$ cat src/rtl/gt_xctrl_pkg.sv
// gt_xctrl_pkg: shared Gigatron extended-ctrl device codes and SPI engine state type
package gt_xctrl_pkg;
  localparam logic [3:0] DEV_SPI_SEL  = 4'hC;
  localparam logic [3:0] DEV_SPI_CFG  = 4'hD;
  localparam logic [3:0] DEV_SPI_XFER = 4'hE;
  localparam logic [1:0] XCTRL_MATCH  = 2'b00;
  typedef enum logic {IDLE, SHIFT} state_t;
endpackage

$ cat src/rtl/spi_xfer_engine_if.sv
// spi_xfer_engine_if: ctrl-strobe and port-read bus between Gigatron bus logic and the SPI engine
interface spi_xfer_engine_if;
  logic        CTRL_STB;
  logic [15:0] CTRL_A;
  logic        RADDR;
  logic [7:0]  RDATA;
  modport master (output CTRL_STB, CTRL_A, RADDR, input RDATA);
  modport slave  (input CTRL_STB, CTRL_A, RADDR, output RDATA);
endinterface

$ cat src/rtl/spi_xfer_engine_halfbit_timer.sv
// spi_halfbit_timer: emits a one-clock tick every div+1 clocks while enabled
module spi_halfbit_timer #(
  parameter int DIVW = 4
) (
  input  logic            CLK,
  input  logic            nRESET,
  input  logic            clr,
  input  logic            en,
  input  logic [DIVW-1:0] div,
  output logic            tick
);
  logic [DIVW-1:0] cnt_q, cnt_d;
  assign tick = en && cnt_q == '0;
  always_comb cnt_d = (clr || tick) ? div : en ? cnt_q - 1'b1 : cnt_q;
  always_ff @(posedge CLK or negedge nRESET)
    if (!nRESET) cnt_q <= '0;
    else         cnt_q <= cnt_d;
endmodule

$ cat src/rtl/spi_xfer_engine.sv
// spi_xfer_engine: SPI master byte shifter driven by Gigatron extended ctrl strobes
module spi_xfer_engine import gt_xctrl_pkg::*; #(
  parameter int NSS  = 2,
  parameter int DIVW = 4
) (
  input  logic            CLK,
  input  logic            nRESET,
  spi_xfer_engine_if.slave bus,
  input  logic [NSS-1:0]  MISO,
  output logic            MOSI,
  output logic            SCK,
  output logic [NSS-1:0]  nSS,
  output logic            BUSY
);
  state_t          state_q, state_d;
  logic            cpol_q, cpol_d, cpha_q, cpha_d, ovr_q, ovr_d;
  logic            sck_q, sck_d, mosi_q, mosi_d, smp_q, smp_d;
  logic [DIVW-1:0] div_q, div_d;
  logic [NSS-1:0]  nss_q, nss_d;
  logic [7:0]      sh_q, sh_d, rx_q, rx_d;
  logic [3:0]      edge_q, edge_d;
  logic            hit, sel_hit, cfg_hit, xfer_hit, start, tick, lead, miso_eff, unused;
  assign hit      = bus.CTRL_STB && bus.CTRL_A[3:2] == XCTRL_MATCH;
  assign sel_hit  = hit && bus.CTRL_A[7:4] == DEV_SPI_SEL;
  assign cfg_hit  = hit && bus.CTRL_A[7:4] == DEV_SPI_CFG;
  assign xfer_hit = hit && bus.CTRL_A[7:4] == DEV_SPI_XFER;
  assign start    = state_q == IDLE && xfer_hit;
  assign miso_eff = |(MISO & ~nss_q);
  // edge_q counts edges already made, so the upcoming edge is odd (leading) when edge_q is even
  assign lead     = ~edge_q[0];
  assign unused   = ^bus.CTRL_A[1:0];
  spi_halfbit_timer #(.DIVW(DIVW)) u_timer (
    .CLK(CLK), .nRESET(nRESET), .clr(start), .en(state_q == SHIFT), .div(div_q), .tick(tick)
  );
  always_comb begin
    state_d = state_q;
    cpol_d  = cpol_q;
    cpha_d  = cpha_q;
    ovr_d   = ovr_q;
    sck_d   = sck_q;
    mosi_d  = mosi_q;
    smp_d   = smp_q;
    div_d   = div_q;
    nss_d   = nss_q;
    sh_d    = sh_q;
    rx_d    = rx_q;
    edge_d  = edge_q;
    if (state_q == IDLE) begin
      if (sel_hit) nss_d = bus.CTRL_A[8 +: NSS];
      if (cfg_hit) begin
        cpol_d = bus.CTRL_A[8];
        cpha_d = bus.CTRL_A[9];
        div_d  = bus.CTRL_A[10 +: DIVW];
        ovr_d  = 1'b0;
        sck_d  = bus.CTRL_A[8];
      end
      if (xfer_hit) begin
        state_d = SHIFT;
        sh_d    = bus.CTRL_A[15:8];
        mosi_d  = bus.CTRL_A[15];
        edge_d  = '0;
      end
    end else begin
      if (sel_hit || cfg_hit || xfer_hit) ovr_d = 1'b1;
      if (tick) begin
        sck_d  = ~sck_q;
        edge_d = edge_q + 4'd1;
        if (lead) begin
          mosi_d = cpha_q ? sh_q[7] : mosi_q;
          smp_d  = cpha_q ? smp_q : miso_eff;
        end else begin
          sh_d   = {sh_q[6:0], cpha_q ? miso_eff : smp_q};
          mosi_d = (!cpha_q && edge_q != 4'd15) ? sh_q[6] : mosi_q;
        end
        if (edge_q == 4'd15) begin
          state_d = IDLE;
          rx_d    = sh_d;
        end
      end
    end
  end
  always_ff @(posedge CLK or negedge nRESET)
    if (!nRESET) begin
      state_q <= IDLE;
      cpol_q  <= 1'b0;
      cpha_q  <= 1'b0;
      ovr_q   <= 1'b0;
      sck_q   <= 1'b0;
      mosi_q  <= 1'b1;
      smp_q   <= 1'b0;
      div_q   <= '1;
      nss_q   <= '1;
      sh_q    <= '0;
      rx_q    <= '0;
      edge_q  <= '0;
    end else begin
      state_q <= state_d;
      cpol_q  <= cpol_d;
      cpha_q  <= cpha_d;
      ovr_q   <= ovr_d;
      sck_q   <= sck_d;
      mosi_q  <= mosi_d;
      smp_q   <= smp_d;
      div_q   <= div_d;
      nss_q   <= nss_d;
      sh_q    <= sh_d;
      rx_q    <= rx_d;
      edge_q  <= edge_d;
    end
  assign BUSY      = state_q == SHIFT;
  assign SCK       = sck_q;
  assign MOSI      = mosi_q;
  assign nSS       = nss_q;
  assign bus.RDATA = bus.RADDR ? {BUSY, ovr_q, cpha_q, cpol_q, 4'b0000} : rx_q;
endmodule

$ cat src/flat_wrapper.sv
// flat-port wrapper written by rule: the top's interface ports become plain ports
module spi_xfer_engine_flat import gt_xctrl_pkg::*;
#(
  parameter int NSS  = 2,
  parameter int DIVW = 4
)
  (CLK, nRESET, MISO, MOSI, SCK, nSS, BUSY, bus_CTRL_STB, bus_CTRL_A, bus_RADDR, bus_RDATA);
  spi_xfer_engine_if bus_i ();
  input  logic CLK;
  input  logic nRESET;
  input  logic [NSS-1:0] MISO;
  output logic MOSI;
  output logic SCK;
  output logic [NSS-1:0] nSS;
  output logic BUSY;
  input wire logic [$bits(bus_i.CTRL_STB)-1:0] bus_CTRL_STB;
  input wire logic [$bits(bus_i.CTRL_A)-1:0] bus_CTRL_A;
  input wire logic [$bits(bus_i.RADDR)-1:0] bus_RADDR;
  output wire logic [$bits(bus_i.RDATA)-1:0] bus_RDATA;
  assign bus_i.CTRL_STB = bus_CTRL_STB;
  assign bus_i.CTRL_A = bus_CTRL_A;
  assign bus_i.RADDR = bus_RADDR;
  assign bus_RDATA = bus_i.RDATA;
  spi_xfer_engine #(.NSS(NSS), .DIVW(DIVW)) u_core (.CLK(CLK), .nRESET(nRESET), .bus(bus_i), .MISO(MISO), .MOSI(MOSI), .SCK(SCK), .nSS(nSS), .BUSY(BUSY));
endmodule
$ cat config.mk
export PLATFORM = ihp-sg13g2
export DESIGN_NAME = spi_xfer_engine_flat
export DESIGN_NICKNAME = d
export VERILOG_FILES = /design/src/rtl/gt_xctrl_pkg.sv /design/src/rtl/spi_xfer_engine_if.sv /design/src/rtl/spi_xfer_engine_halfbit_timer.sv /design/src/rtl/spi_xfer_engine.sv /design/src/flat_wrapper.sv
export SDC_FILE = /design/constraint.sdc
export NUM_CORES = 1
export LEC_CHECK = 0
export BUFFER_PORTS_ARGS = -buffer_cell sg13g2_buf_2
export CAP_MARGIN = 20
export CORE_UTILIZATION = 55
export CTS_CLUSTER_SIZE = 4
export DETAILED_ROUTE_END_ITERATION = 7
export PLACE_DENSITY = 0.83
export SETUP_SLACK_MARGIN = 0.15
export SLEW_MARGIN = 15
export SYNTH_ARGS = -nofsm -noshare
export SYNTH_HDL_FRONTEND = slang
export SYNTH_SLANG_ARGS = --single-unit
$ cat constraint.sdc
create_clock -name CLK -period 3.6 [get_ports CLK]
set_clock_uncertainty 0.15 [all_clocks]
set_input_delay 0.36 -clock CLK [delete_from_list [all_inputs] [get_ports CLK]]
set_output_delay 0.36 -clock CLK [all_outputs]
set_load 0.02 [all_outputs]
==> results.toml <==
[critical_path]
slowest_delay_ns = 0.27
rrSetupSlack_ns = 2.21
critPathKind = "primary input to flip-flop"
cp.required_ns = 3.53
cp_slowest_cell = "o21ai_1"
end_kind = "flip-flop"
arrival_ns = 1.34
crit_path_max_fanout = 7
worstPathCellList = "buf_2, nand3b_1, nor4_2, o21ai_1, a22oi_1"
critPathLaunchType = "primary input"

[clock_network]
cts_tree = "built"
path_clk_slew_ns = 0.04
clkSinkCount = 37
cts_buffer_depth = 2
cts_hold_buf = 0
worstSkewPairLatency_ns = 0.22
cts.repair.resized = 0
ctsHtreeMaxLevel = 3
cts_buffers = 9
cts_setup_buffers = 0
cts_root_buf = "buf_4"

[placement]
io_buffers = 32
gp_congestion = 0.472
dp_hpwl_um = 4850

[drt]
routed-wl-metal3_um = 2370
drc = 0
viasPerCell = 6.31
num_vias = 1604
wl_um = 6090
dr.pass1.iters = 4
first_iter_violations = 118
drt-metal2-wl_um = 3470
drtAntennaViolNets = 0
post_drt_wl_per_cell_um = 24.0
route.metal4.wl_um = 257

[die]
ios = 35
initial_core_util = 0.586
nWellTaps = 0
num_rows = 20
dieHeight_um = 115
coreArea_um2 = 6020
die_area_um2 = 13300
die_w_um = 115

[logic_synthesis]
yosys-top-cells-count = "dfrbpq_1, o21ai_1, mux2_1, inv_1"
ys_types = 29
synth.area.top_cells = "dfrbpq_1, mux2_1, o21ai_1, a21oi_1, a22oi_1"
synth_warnings = 1
synth_top_area_frac = 0.513
synth_area_leader_cell = "dfrbpq_1"
synth.cell_area_um2 = 3530
synth_comb_area_leader = "simple AND/OR/NAND/NOR gates"
synth_most_common_cell = "dfrbpq_1"
postSynthCellCount = 205
synthXorXnorAreaFrac = 0.00411
syn_nets = 227
synth.avg_cell_area_um2 = 17.2
ys_seq_elements = 37
muxShareOfSynthArea = 0.0976
yosysSeqAreaShare = 0.513
synth_compound_area_frac = 0.138
ys.flop_type = "dfrbpq_1"
synth_simple_gate_area_frac = 0.196

[final_layout]
layout-drive-gt1-share = 0.185
final_nets = 275
utilization = 0.660
fill_cells = 311
area_growth_pct = 12.6
num_antenna_cells = 0

[sta]
slew_violations = 0
worst_slew_pin_slew_ns = 0.392
slew_headroom = 0.844
fin_tns_setup_ns = 0
hold_violations = 0
min_period_ns = 1.41
fmax_ghz = 0.711
rsz0062_at_grt = "false"
drv_fanout = 0
final.period_utilization = 0.391
finalSetupViolCount = 0

[pwr]
irDropWorstVdd_mv = 7.02
p_leak_nw = 148
power_density_nw_per_um2 = 348

[outcome]
outcome = "finished, final reports clean"

[grt]
overflow = 0
grt_pass1_wl_um = 9710
antenna_found_initial = 0
grt_max_degree = 9
grt_usage = 0.0695
grt_pass1_vias = 1592

[hold_path]
hold_path_class = "primary input to flip-flop"

[job]
max_cap_viol_count = 0
[cell type report]
type | instances | area, um^2 | share of cell area
clock buffer | 9 | 131 | 0.0328
clock inverter | 3 | 16.3 | 0.00411
inverter | 15 | 81.6 | 0.0205
multi-input combinational | 143 | 1540 | 0.386
sequential | 37 | 1810 | 0.456
timing repair buffer | 47 | 399 | 0.100
[worst max-delay path, delay by kind of cell]
| family | cells | cell delay (ns) |
|---|---|---|
| AO/OA/AOI/OAI | 2 | 0.42 |
| AND/OR/NAND/NOR | 2 | 0.50 |
| buffers and inverters | 1 | 0.06 |
[stage by stage]
stage | total power (W) | hold WS [ns] | setup slack [ns] | instance area (um^2) | cells
4_1_cts | 0.00139 | 0.114 | 2.18 | 3980 | 254
2_1_floorplan | 0.00110 | 0.108 | 2.24 | 3530 | 205
3_3_place_gp | 0.00119 | 0.120 | 2.00 | 3830 | 242
5_1_grt | 0.00146 | 0.0985 | 2.08 | 3980 | 254
3_5_place_dp | 0.00121 | 0.122 | 1.95 | 3830 | 242
6_report | 0.00138 | 0.122 | 2.19 | 3980 | 254
[registers in the layout, summed over array words and instances, names as in the netlist]
register	count
u_core.SCK	1
u_core.u_timer.cnt_q	4
u_core.ovr_q	1
u_core.div_q	4
u_core.nSS	2
u_core.cpol_q	1
u_core.rx_q	8
u_core.BUSY	1
u_core.edge_q	4
u_core.MOSI	1
u_core.sh_q	8
u_core.cpha_q	1
u_core.smp_q	1
[cells by family (layout without fill, tap and decap cells)]
kind of cell / count (synthesis) / in the layout
mux: 19 / 19
compound gates: 50 / 50
flops: 37 / 37
simple gates: 73 / 73
xor+xnor: 1 / 1
buf+inv: 25 / 74
[path summary, 6_finish.rpt]
path / from / end / cells after the start
max: bus_CTRL_A[2] / u_core.sh_q[3] / 5
min: bus_CTRL_A[13] / u_core.div_q[3] / 2
max reg2reg: u_core.u_timer.cnt_q[0] / u_core.rx_q[2] / 5
min reg2reg: u_core.div_q[1] / u_core.u_timer.cnt_q[1] / 1
max in group asynchronous: nRESET / u_core.ovr_q / 4
min in group asynchronous: nRESET / u_core.rx_q[3] / 1
[power by group]
group / switching [W] / internal, W
Clock: 0.0000893 / 0.0000939
Combinational: 0.000215 / 0.000177
Sequential: 0.0000633 / 0.000746
[routing by layer]
layer,share of wire,global-route usage,up-vias
Metal1,-,-,836
Metal2,0.57,0.185,714
Metal3,0.39,0.102,54
Metal4,0.042,0,0
Metal5,0,0,-
[layout by cell type, fill, tap and decap left out, types with 3 or more instances in the layout]
| master | n |
|---|---|
| buf_1 | 15 |
| nand2b_1 | 3 |
| or4_1 | 4 |
| or2_1 | 10 |
| dfrbpq_1 | 37 |
| nor2_1 | 12 |
| nor2b_1 | 10 |
| inv_1 | 18 |
| nand3_1 | 5 |
| and2_1 | 3 |
| nand2_1 | 14 |
| buf_2 | 32 |
| mux2_1 | 19 |
| o21ai_1 | 22 |
| buf_4 | 9 |
| a21oi_1 | 14 |
| a22oi_1 | 11 |
(Power assumes the default switching activity.)
